===== src/rtl/dvp_pll_ctrl.sv =====
// ---------------------------------------------------------------------------
// dvp_pll_ctrl
//
// Bring-up and supervision controller for a PLL that feeds several downstream
// clock domains. The controller pulses the PLL reset, waits for lock, requires
// the lock to stay up for a qualification window, and then releases the
// per-domain resets one at a time. A lock loss while running tears the domains
// back down and restarts the PLL. Repeated failure to lock parks the block in
// a FAIL state until software asks for a retry.
//
// Ports
//   ref_clk     in   PLL reference clock, the only clock of this block
//   rst_n       in   synchronous active-low reset
//   pll_lock    in   PLL LOCK output, asynchronous to ref_clk
//   retry_req   in   single-cycle restart request, honoured only in FAIL
//   pll_reset   out  PLL RESET pin, active high
//   chan_rst_n  out  per-domain active-low resets, released staggered in RUN
//   locked      out  high only while running
//   fail        out  high only while parked after exhausting retries
//   retry_cnt   out  retries consumed in the current bring-up sequence
//   lost_cnt    out  lock losses seen while running, saturating at 255
// ---------------------------------------------------------------------------
module dvp_pll_ctrl #(
    parameter int NUM_CH        = 2,
    parameter int RST_CYCLES    = 16,
    parameter int LOCK_TIMEOUT  = 65536,
    parameter int STABLE_CYCLES = 1024,
    parameter int MAX_RETRY     = 3,
    parameter int CH_STAGGER    = 8,
    localparam int RW = (MAX_RETRY > 0) ? $clog2(MAX_RETRY + 1) : 1
) (
    input  logic              ref_clk,
    input  logic              rst_n,
    input  logic              pll_lock,
    input  logic              retry_req,
    output logic              pll_reset,
    output logic [NUM_CH-1:0] chan_rst_n,
    output logic              locked,
    output logic              fail,
    output logic [RW-1:0]     retry_cnt,
    output logic [7:0]        lost_cnt
);

    function automatic int max2(input int a, input int b);
        return (a > b) ? a : b;
    endfunction

    // One counter times every state, so it must cover the longest interval,
    // including the span of the staggered channel releases.
    localparam int STAGGER_SPAN = (NUM_CH - 1) * CH_STAGGER + 1;
    localparam int CNT_MAX = max2(max2(RST_CYCLES, LOCK_TIMEOUT),
                                  max2(STABLE_CYCLES, STAGGER_SPAN));
    localparam int CW = (CNT_MAX > 1) ? $clog2(CNT_MAX) : 1;

    // Terminal counts: the counter starts at 0 on state entry, so the last
    // cycle of an N-cycle interval is N-1.
    localparam logic [CW-1:0] RST_LAST    = CW'(RST_CYCLES - 1);
    localparam logic [CW-1:0] LOCK_LAST   = CW'(LOCK_TIMEOUT - 1);
    localparam logic [CW-1:0] STABLE_LAST = CW'(STABLE_CYCLES - 1);
    localparam logic [CW-1:0] RUN_LAST    = CW'((NUM_CH - 1) * CH_STAGGER);
    localparam logic [RW-1:0] RETRY_MAX   = RW'(MAX_RETRY);

    typedef enum logic [2:0] {
        RESET_PLL,
        WAIT_LOCK,
        STABLE,
        RUN,
        FAIL
    } state_t;

    state_t            state_q;
    state_t            state_d;
    logic [CW-1:0]     cnt_q;
    logic [CW-1:0]     cnt_d;
    logic [RW-1:0]     retry_d;
    logic [7:0]        lost_d;
    logic [NUM_CH-1:0] chan_d;
    logic              lock_meta;
    logic              lock_s;

    // Two-flop synchroniser; nothing downstream looks at pll_lock directly.
    always_ff @(posedge ref_clk) begin
        if (!rst_n) begin
            lock_meta <= 1'b0;
            lock_s    <= 1'b0;
        end else begin
            lock_meta <= pll_lock;
            lock_s    <= lock_meta;
        end
    end

    // Next-state logic. Within each state the lock_s rule is evaluated
    // before the counter expiry, so a lock change wins a same-cycle tie.
    always_comb begin
        state_d = state_q;
        cnt_d   = cnt_q + 1'b1;
        retry_d = retry_cnt;
        lost_d  = lost_cnt;

        case (state_q)
            RESET_PLL: begin
                if (cnt_q == RST_LAST) begin
                    state_d = WAIT_LOCK;
                end
            end

            WAIT_LOCK: begin
                if (lock_s) begin
                    state_d = STABLE;
                end else if (cnt_q == LOCK_LAST) begin
                    if (retry_cnt == RETRY_MAX) begin
                        state_d = FAIL;
                    end else begin
                        retry_d = retry_cnt + 1'b1;
                        state_d = RESET_PLL;
                    end
                end
            end

            // A dropout here is treated as a not-yet-settled PLL rather than
            // a failed attempt, so the retry budget is left alone.
            STABLE: begin
                if (!lock_s) begin
                    state_d = WAIT_LOCK;
                end else if (cnt_q == STABLE_LAST) begin
                    state_d = RUN;
                end
            end

            // The counter parks once the last channel has been released.
            RUN: begin
                if (!lock_s) begin
                    state_d = RESET_PLL;
                    if (lost_cnt != 8'hFF) begin
                        lost_d = lost_cnt + 8'd1;
                    end
                end else if (cnt_q == RUN_LAST) begin
                    cnt_d = cnt_q;
                end
            end

            FAIL: begin
                cnt_d = cnt_q;
                if (retry_req) begin
                    state_d = RESET_PLL;
                    retry_d = '0;
                end
            end

            default: begin
                state_d = RESET_PLL;
            end
        endcase

        if (state_d != state_q) begin
            cnt_d = '0;
        end

        if (state_d == RUN) begin
            retry_d = '0;
        end
    end

    // Channel k is released once the RUN counter reaches k*CH_STAGGER; the
    // counter holds at the final release point so released channels stay up.
    always_comb begin
        chan_d = '0;
        for (int k = 0; k < NUM_CH; k++) begin
            chan_d[k] = (state_d == RUN) && (int'(cnt_d) >= k * CH_STAGGER);
        end
    end

    // Outputs are decoded from the next state so that they change on the
    // same edge as the state register itself.
    always_ff @(posedge ref_clk) begin
        if (!rst_n) begin
            state_q    <= RESET_PLL;
            cnt_q      <= '0;
            retry_cnt  <= '0;
            lost_cnt   <= '0;
            pll_reset  <= 1'b1;
            chan_rst_n <= '0;
            locked     <= 1'b0;
            fail       <= 1'b0;
        end else begin
            state_q    <= state_d;
            cnt_q      <= cnt_d;
            retry_cnt  <= retry_d;
            lost_cnt   <= lost_d;
            pll_reset  <= (state_d == RESET_PLL) || (state_d == FAIL);
            chan_rst_n <= chan_d;
            locked     <= (state_d == RUN);
            fail       <= (state_d == FAIL);
        end
    end

endmodule


===== config.mk =====
export PLATFORM = ihp-sg13g2
export DESIGN_NAME = dvp_pll_ctrl
export DESIGN_NICKNAME = d
export VERILOG_FILES = /design/src/rtl/dvp_pll_ctrl.sv
export SDC_FILE = /design/constraint.sdc
export NUM_CORES = 1
export LEC_CHECK = 0
export BUFFER_PORTS_ARGS = -buffer_cell sg13g2_buf_2
export CAP_MARGIN = 10
export CORE_MARGIN = 20
export CORE_UTILIZATION = 52
export DETAILED_ROUTE_END_ITERATION = 8
export PLACE_DENSITY_LB_ADDON = 0.12
export SLEW_MARGIN = 15
export SYNTH_ARGS = -nofsm -noshare
export SYNTH_HDL_FRONTEND = slang
export SYNTH_SLANG_ARGS = --single-unit

===== constraint.sdc =====
create_clock -name ref_clk -period 1.1 [get_ports ref_clk]
set_input_delay 0.055 -clock ref_clk [delete_from_list [all_inputs] [get_ports ref_clk]]
set_output_delay 0.055 -clock ref_clk [all_outputs]
set_load 0.1 [all_outputs]

==> results.yml, run 1 <==
critical_path:
  startpoint: "cnt_q[7]$_SDFF_PN0_"
  crit_end: "cnt_q[7]$_SDFF_PN0_"
  end_kind: "flop"
  r2r-end: "cnt_q[7]$_SDFF_PN0_"
  critPathKind: "reg2reg"
  reg2reg_slack_ns: -0.19
  cp_slowest_stage_delay_ns: 0.29
  reg2reg_from: "cnt_q[7]$_SDFF_PN0_"
  crit_path_top_delay_cell: "or4_1"
  critPathMaxFanout: 7
  crit_chain: "nand4_1, or4_1, o21ai_1, nand2_1, a22oi_1, buf_4, nor2_2"
  path_buf_inv: 1
  cp.arrival_ns: 1.40
  r2r_cells: 7
  path_delay_family: "simple AND/OR/NAND/NOR gates"
  cp_num_cells: 7
  worstSetupStartpointType: "flop"
  worst_ep_required_time_ns: 1.21
sta:
  finalSetupTns_ns: -3.86
  fin_crit_sh: 1.17
  grt_setup_unrepaired: "yes"
  holdWs_ns: 0.0655
  relSlewSlack: 0.911
  finalSetupViolCount: 25
  setup_slack_ns: -0.192
  fmax_mhz: 774
  tightest_slew_ns: 0.222
  fanout_violations: 0
  finalCriticalPeriod_ns: 1.29
  hold_viol: 0
  slew_violations: 0
  clock_skew_ns: 0.00660
min_path:
  holdCritPathClass: "in2reg"
cells_and_area:
  antenna_cells: 0
  final_layout_size_suffix_gt1_frac: 0.237
  syn2layout_area_growth_pct: 32.1
  seq_area_um2: 1700
  final_common_cell: "buf_1"
  final_util: 0.726
  layout.nets: 312
  nFillCells: 279
  stdcell_count: 312
  multi_input_area_um2: 1550
  final_cell_mix: "buf_1, tiehi, buf_2"
route:
  vias: 1635
  drc_errors: 0
  drt_first_pass_iters: 4
  drt_wl_total_um: 5930
  route.antenna.remaining_nets: 0
  drt_iter0_markers: 55
  vias_per_cell: 5.24
  wl_per_cell_um: 19.0
power:
  p_per_area_nw_per_um2: 550
  vdd_ir_drop_max_mv: 9.08
  p_leak_uw: 0.124
cts:
  clk_pin_slew_ns: 0.04
  cts_buffers: 9
  clock_latency_ns: 0.22
  cts_sinks: 34
  htreeDepth: 3
  root_buffer: "buf_4"
  clockBufferDepth: 2
  cts_tree: "built"
die:
  io-pin-count: 19
  die_h_um: 119
  start_util: 0.549
  die_w_um: 119
  tapCellCount: 0
  fp-row-count: 20
  core_area_um2: 5950
  die-area_um2: 14200
grt:
  antenna_found_initial: 0
  first_global_vias: 1631
  grt_remaining_overflow: 0
  grt_start_max_net_pins: 9
  gr-usage-all-layers: 0.0619
  grt_pass1_wl_um: 9630
status:
  outcome: "complete, but fails checks"
  violations: "setup timing"
synthesis:
  yosysTopAreaCellShare: 0.510
  synthTopCellsByArea: "dfrbpq_1, xor2_1, nor2_1, xnor2_1, nand2_1"
  ys_ff_latch: 34
  seq_area_frac_synth: 0.510
  ys_warn_count: 1
  netlist_instances: 191
  yosys.area.top_type: "dfrbpq_1"
  avgSynthCellArea_um2: 17.1
  ys_types: 30
  synth_area_um2: 3270
placement:
  place.gp.congestion: 0.491
  place_ws_ns: -0.157
  io_buffer_count: 18
  place_hpwl_um: 4420
  place_inst: 287
flow_run:
  drv_cap: 0
## power by group
group	switching [uW]	total, uW	internal, uW
registers	4.41	1690	1680
logic	43.5	69.1	25.6
clock network	303	619	316
## worst min path at each step
stage | start | end | slack (ns) | cells after the start
after floorplan | rst_n | retry_cnt[1]$_SDFFE_PP0P_ | 0.14 | 2
after global placement | pll_lock | lock_meta$_SDFF_PN0_ | 0.22 | 2
after detailed placement | pll_lock | lock_meta$_SDFF_PN0_ | 0.22 | 2
after CTS | retry_req | state_q[2]$_SDFF_PN0_ | 0.06 | 3
after global routing | retry_req | state_q[2]$_SDFF_PN0_ | 0.06 | 3
final | retry_req | state_q[2]$_SDFF_PN0_ | 0.07 | 3
## cells in the mapped netlist, drive strengths merged
master / instances
nor2: 30
buf: 4
a21o: 2
xnor2: 10
nand3b: 3
and4: 1
and3: 2
o21ai: 8
a22oi: 2
tiehi: 1
nor2b: 5
or2: 2
or4: 2
or3: 2
nand2b: 3
and2: 12
a21oi: 5
nor3: 6
xor2: 11
nand3: 11
nor4: 6
nand2: 17
inv: 6
nand4: 6
dfrbpq: 34
## cell type report
| class | count | share of cell area |
|---|---|---|
| sequential | 34 | 0.393 |
| clock buffer | 9 | 0.0303 |
| inverter | 6 | 0.00756 |
| timing repair buffer | 77 | 0.146 |
| clock inverter | 6 | 0.00756 |
| multi-input combinational | 146 | 0.359 |
| tie | 34 | 0.0571 |
## layer usage
layer,routed length (um),share of wire,GRT usage,up-vias
Metal2,3390,0.57,0.176,703
Metal3,2300,0.39,0.0841,51
Metal4,234,0.039,0,2
Metal5,5,0.00084,0,-
Metal1,-,-,-,879
## sequential cells by signal, summed over array words and instances (netlist names)
signal	cells
pll_reset	1
chan_rst_n	2
lost_cnt	8
retry_cnt	2
lock_meta	1
state_q	3
lock_s	1
cnt_q	16
## stage by stage
stage,total power (uW),instance area (um2)
floorplan,1750,3550
global placement,1760,4000
detailed placement,1770,4000
CTS,2390,4270
global route,2450,4320
finish,2370,4320
## worst register-to-register path: cells and delay by family, from the launching register on
family                 cells  stage delay [ns]
DFF                        1             0.19
and+or+nand+nor            4             0.52
AOI/OAI and AO/OA          2             0.28
buffers and inverters      1             0.18
## what timing repair did
item	4_1_cts	5_1_grt
pin swaps	5	15
cloned	0	0
hold buffers	2	0
endpoints found under the hold margin	2	0
setup buffers	6	3
endpoints found under the setup margin	25	27
resized for setup	6	11
## cell families after synthesis
| kind of cell | share of synthesized area |
|---|---|
| flops | 0.510 |
| buf+inv | 0.0328 |
| other cells | 0.00222 |
| xor+xnor | 0.0933 |
| compound gates | 0.0505 |
| simple gates | 0.312 |
(Power assumes the default switching activity.)
==> run 2: changes to the inputs <==
Settings changed: CORE_MARGIN 20 to 24, CTS_CLUSTER_DIAMETER set to 80, TNS_END_PERCENT set to 1.
==> results.yml, run 2 (same netlist as run 1, synthesis figures left out) <==
status:
  outcome: "complete, but fails checks"
  violations: "setup timing"
flow_run:
  drv_cap: 0
cells_and_area:
  stdcell_count: 310
  syn2layout_area_growth_pct: 31.3
  largestRegisters: "cnt_q x16, lost_cnt x8, state_q x3"
  final_cell_mix: "buf_1, tiehi, dfrbpq_1, buf_2, nand2_1"
  multi_input_area_um2: 1530
  nFillCells: 303
  layout.nets: 309
  antenna_cells: 0
  seq_area_um2: 1690
  largest_register_ffs: 16
  top_register: "cnt_q"
  final_layout_size_suffix_gt1_frac: 0.223
  final_common_cell: "buf_1"
sta:
  clock_skew_ns: 0.00485
  hold_viol: 0
  finalCriticalPeriod_ns: 1.27
  finalSetupViolCount: 23
  grt_setup_unrepaired: "yes"
  setup_slack_ns: -0.168
  relSlewSlack: 0.913
  tightest_slew_ns: 0.219
  fanout_violations: 0
  fmax_mhz: 788
  slew_violations: 0
  fin_crit_sh: 1.15
critical_path:
  reg2reg_from: "cnt_q[7]$_SDFF_PN0_"
  r2r_cells: 9
  cp.arrival_ns: 1.38
  reg2reg_slack_ns: -0.17
  critPathKind: "reg2reg"
  r2r-end: "cnt_q[9]$_SDFF_PN0_"
  worst_ep_required_time_ns: 1.21
  end_kind: "flop"
  critPathMaxFanout: 8
  worstSetupStartpointType: "flop"
min_path:
  hp-start: "rst_n"
  holdCritPathClass: "in2reg"
  holdPathEnd: "pll_reset$_SDFF_PN1_"
  min_path_cells: 2
cts:
  clk_pin_slew_ns: 0.04
  cts_buffers: 9
  cts_tree: "built"
  clockBufferDepth: 2
  root_buffer: "buf_4"
  cts_sinks: 34
  clock_latency_ns: 0.22
  htreeDepth: 3
route:
  route.antenna.remaining_nets: 0
  drt_iter0_markers: 68
  vias_per_cell: 4.97
  vias: 1541
  drt_first_pass_iters: 4
  wl_per_cell_um: 17.7
  drc_errors: 0
  drt_wl_total_um: 5490
die:
  die_w_um: 127
  start_util: 0.546
  fp-row-count: 20
  io-pin-count: 19
  tapCellCount: 0
  die_h_um: 127
  core_area_um2: 5990
  die-area_um2: 16200
grt:
  grt_remaining_overflow: 0
  grt_start_max_net_pins: 9
  gr-usage-all-layers: 0.0511
  first_global_vias: 1598
  grt_pass1_wl_um: 9120
  antenna_found_initial: 0
placement:
  place.gp.congestion: 0.529
  place_inst: 290
  io_buffer_count: 18
  place_hpwl_um: 4290
power:
  p_per_area_nw_per_um2: 555
  vdd_ir_drop_max_mv: 2.86
  p_leak_uw: 0.125
  power_uw: 2380
  internal_power_uw: 2030
  p_clk_frac: 0.263
  seqPwrFrac: 0.707
  switchingPower_uw: 349
  p_comb_frac: 0.030
  netSwitchingFraction: 0.146
run 2: changes by cell type in the layout (fill, tap and decap cells not counted), moves of 2 or more:
| cell | change |
|---|---|
| dfrbpq_1 | +5 |
| dfrbpq_2 | -5 |
| buf_1 | -3 |
| nor2_1 | +2 |
| nor2_2 | -2 |
run 2: power by group through the flow:
stage / combinational [uW] / sequential [uW] / clock, uW
6_report: 71.8 / 1690 / 626
5_1_grt: 81.3 / 1680 / 708
4_1_cts: 69.9 / 1680 / 645
3_5_place_dp: 62.5 / 1700 / 0
3_3_place_gp: 61.1 / 1700 / 0
2_1_floorplan: 46.1 / 1710 / 0
run 2: stage by stage:
step                 util  cell area [um2]  setup slack [ns]  setup TNS [ns]  hold WS, ns
detailed placement  0.674             4040            -0.174           -3.25        0.215
floorplan               -             3540           -0.0707          -0.983        0.140
global placement    0.674             4040            -0.125           -2.53        0.215
global route        0.717             4290            -0.277           -5.41      0.00345
CTS                 0.714             4270            -0.156           -2.88       0.0123
finish              0.717             4290            -0.168           -3.01       0.0152
run 2: what timing repair did:
action | in CTS | in global routing
setup buffers | 3 | 0
endpoints found under the setup margin | 24 | 30
hold endpoints to repair | 1 | 0
hold buffers | 1 | 0
pin swaps | 14 | 6
gates resized for setup | 5 | 5
run 2: critical path, stage by stage, from the launching register on:
cell and delay (ns):
dfrbpq_1 0.18, buf_2 0.08, nor4_1 0.14, nor2b_2 0.16, and4_1 0.19, nor4_1 0.06
a22oi_1 0.12, buf_2 0.11, buf_8 0.09, nor2_2 0.03
run 2: area by class of cell:
class | count | area share
Clock buffer | 10 | 0.0321
Clock inverter | 6 | 0.00761
Inverter | 6 | 0.00803
Multi-Input combinational cell | 146 | 0.358
Sequential cell | 34 | 0.393
Tie cell | 34 | 0.0575
Timing Repair Buffer | 74 | 0.144
run 2: how the worst max path moves through the flow:
stage / to / start / slack, ns
6_report: cnt_q[9]$_SDFF_PN0_ / cnt_q[7]$_SDFF_PN0_ / -0.17
2_1_floorplan: cnt_q[12]$_SDFF_PN0_ / cnt_q[1]$_SDFF_PN0_ / -0.07
5_1_grt: cnt_q[9]$_SDFF_PN0_ / cnt_q[7]$_SDFF_PN0_ / -0.28
3_5_place_dp: cnt_q[9]$_SDFF_PN0_ / cnt_q[2]$_SDFF_PN0_ / -0.17
4_1_cts: cnt_q[9]$_SDFF_PN0_ / cnt_q[5]$_SDFF_PN0_ / -0.16
3_3_place_gp: cnt_q[12]$_SDFF_PN0_ / cnt_q[2]$_SDFF_PN0_ / -0.13
run 2: per-layer routing:
metal,global-route usage,vias to the layer above,routed length (um)
Metal1,-,874,-
Metal2,0.130,651,3050
Metal3,0.0799,16,2350
Metal4,0,0,87
Metal5,0,-,0
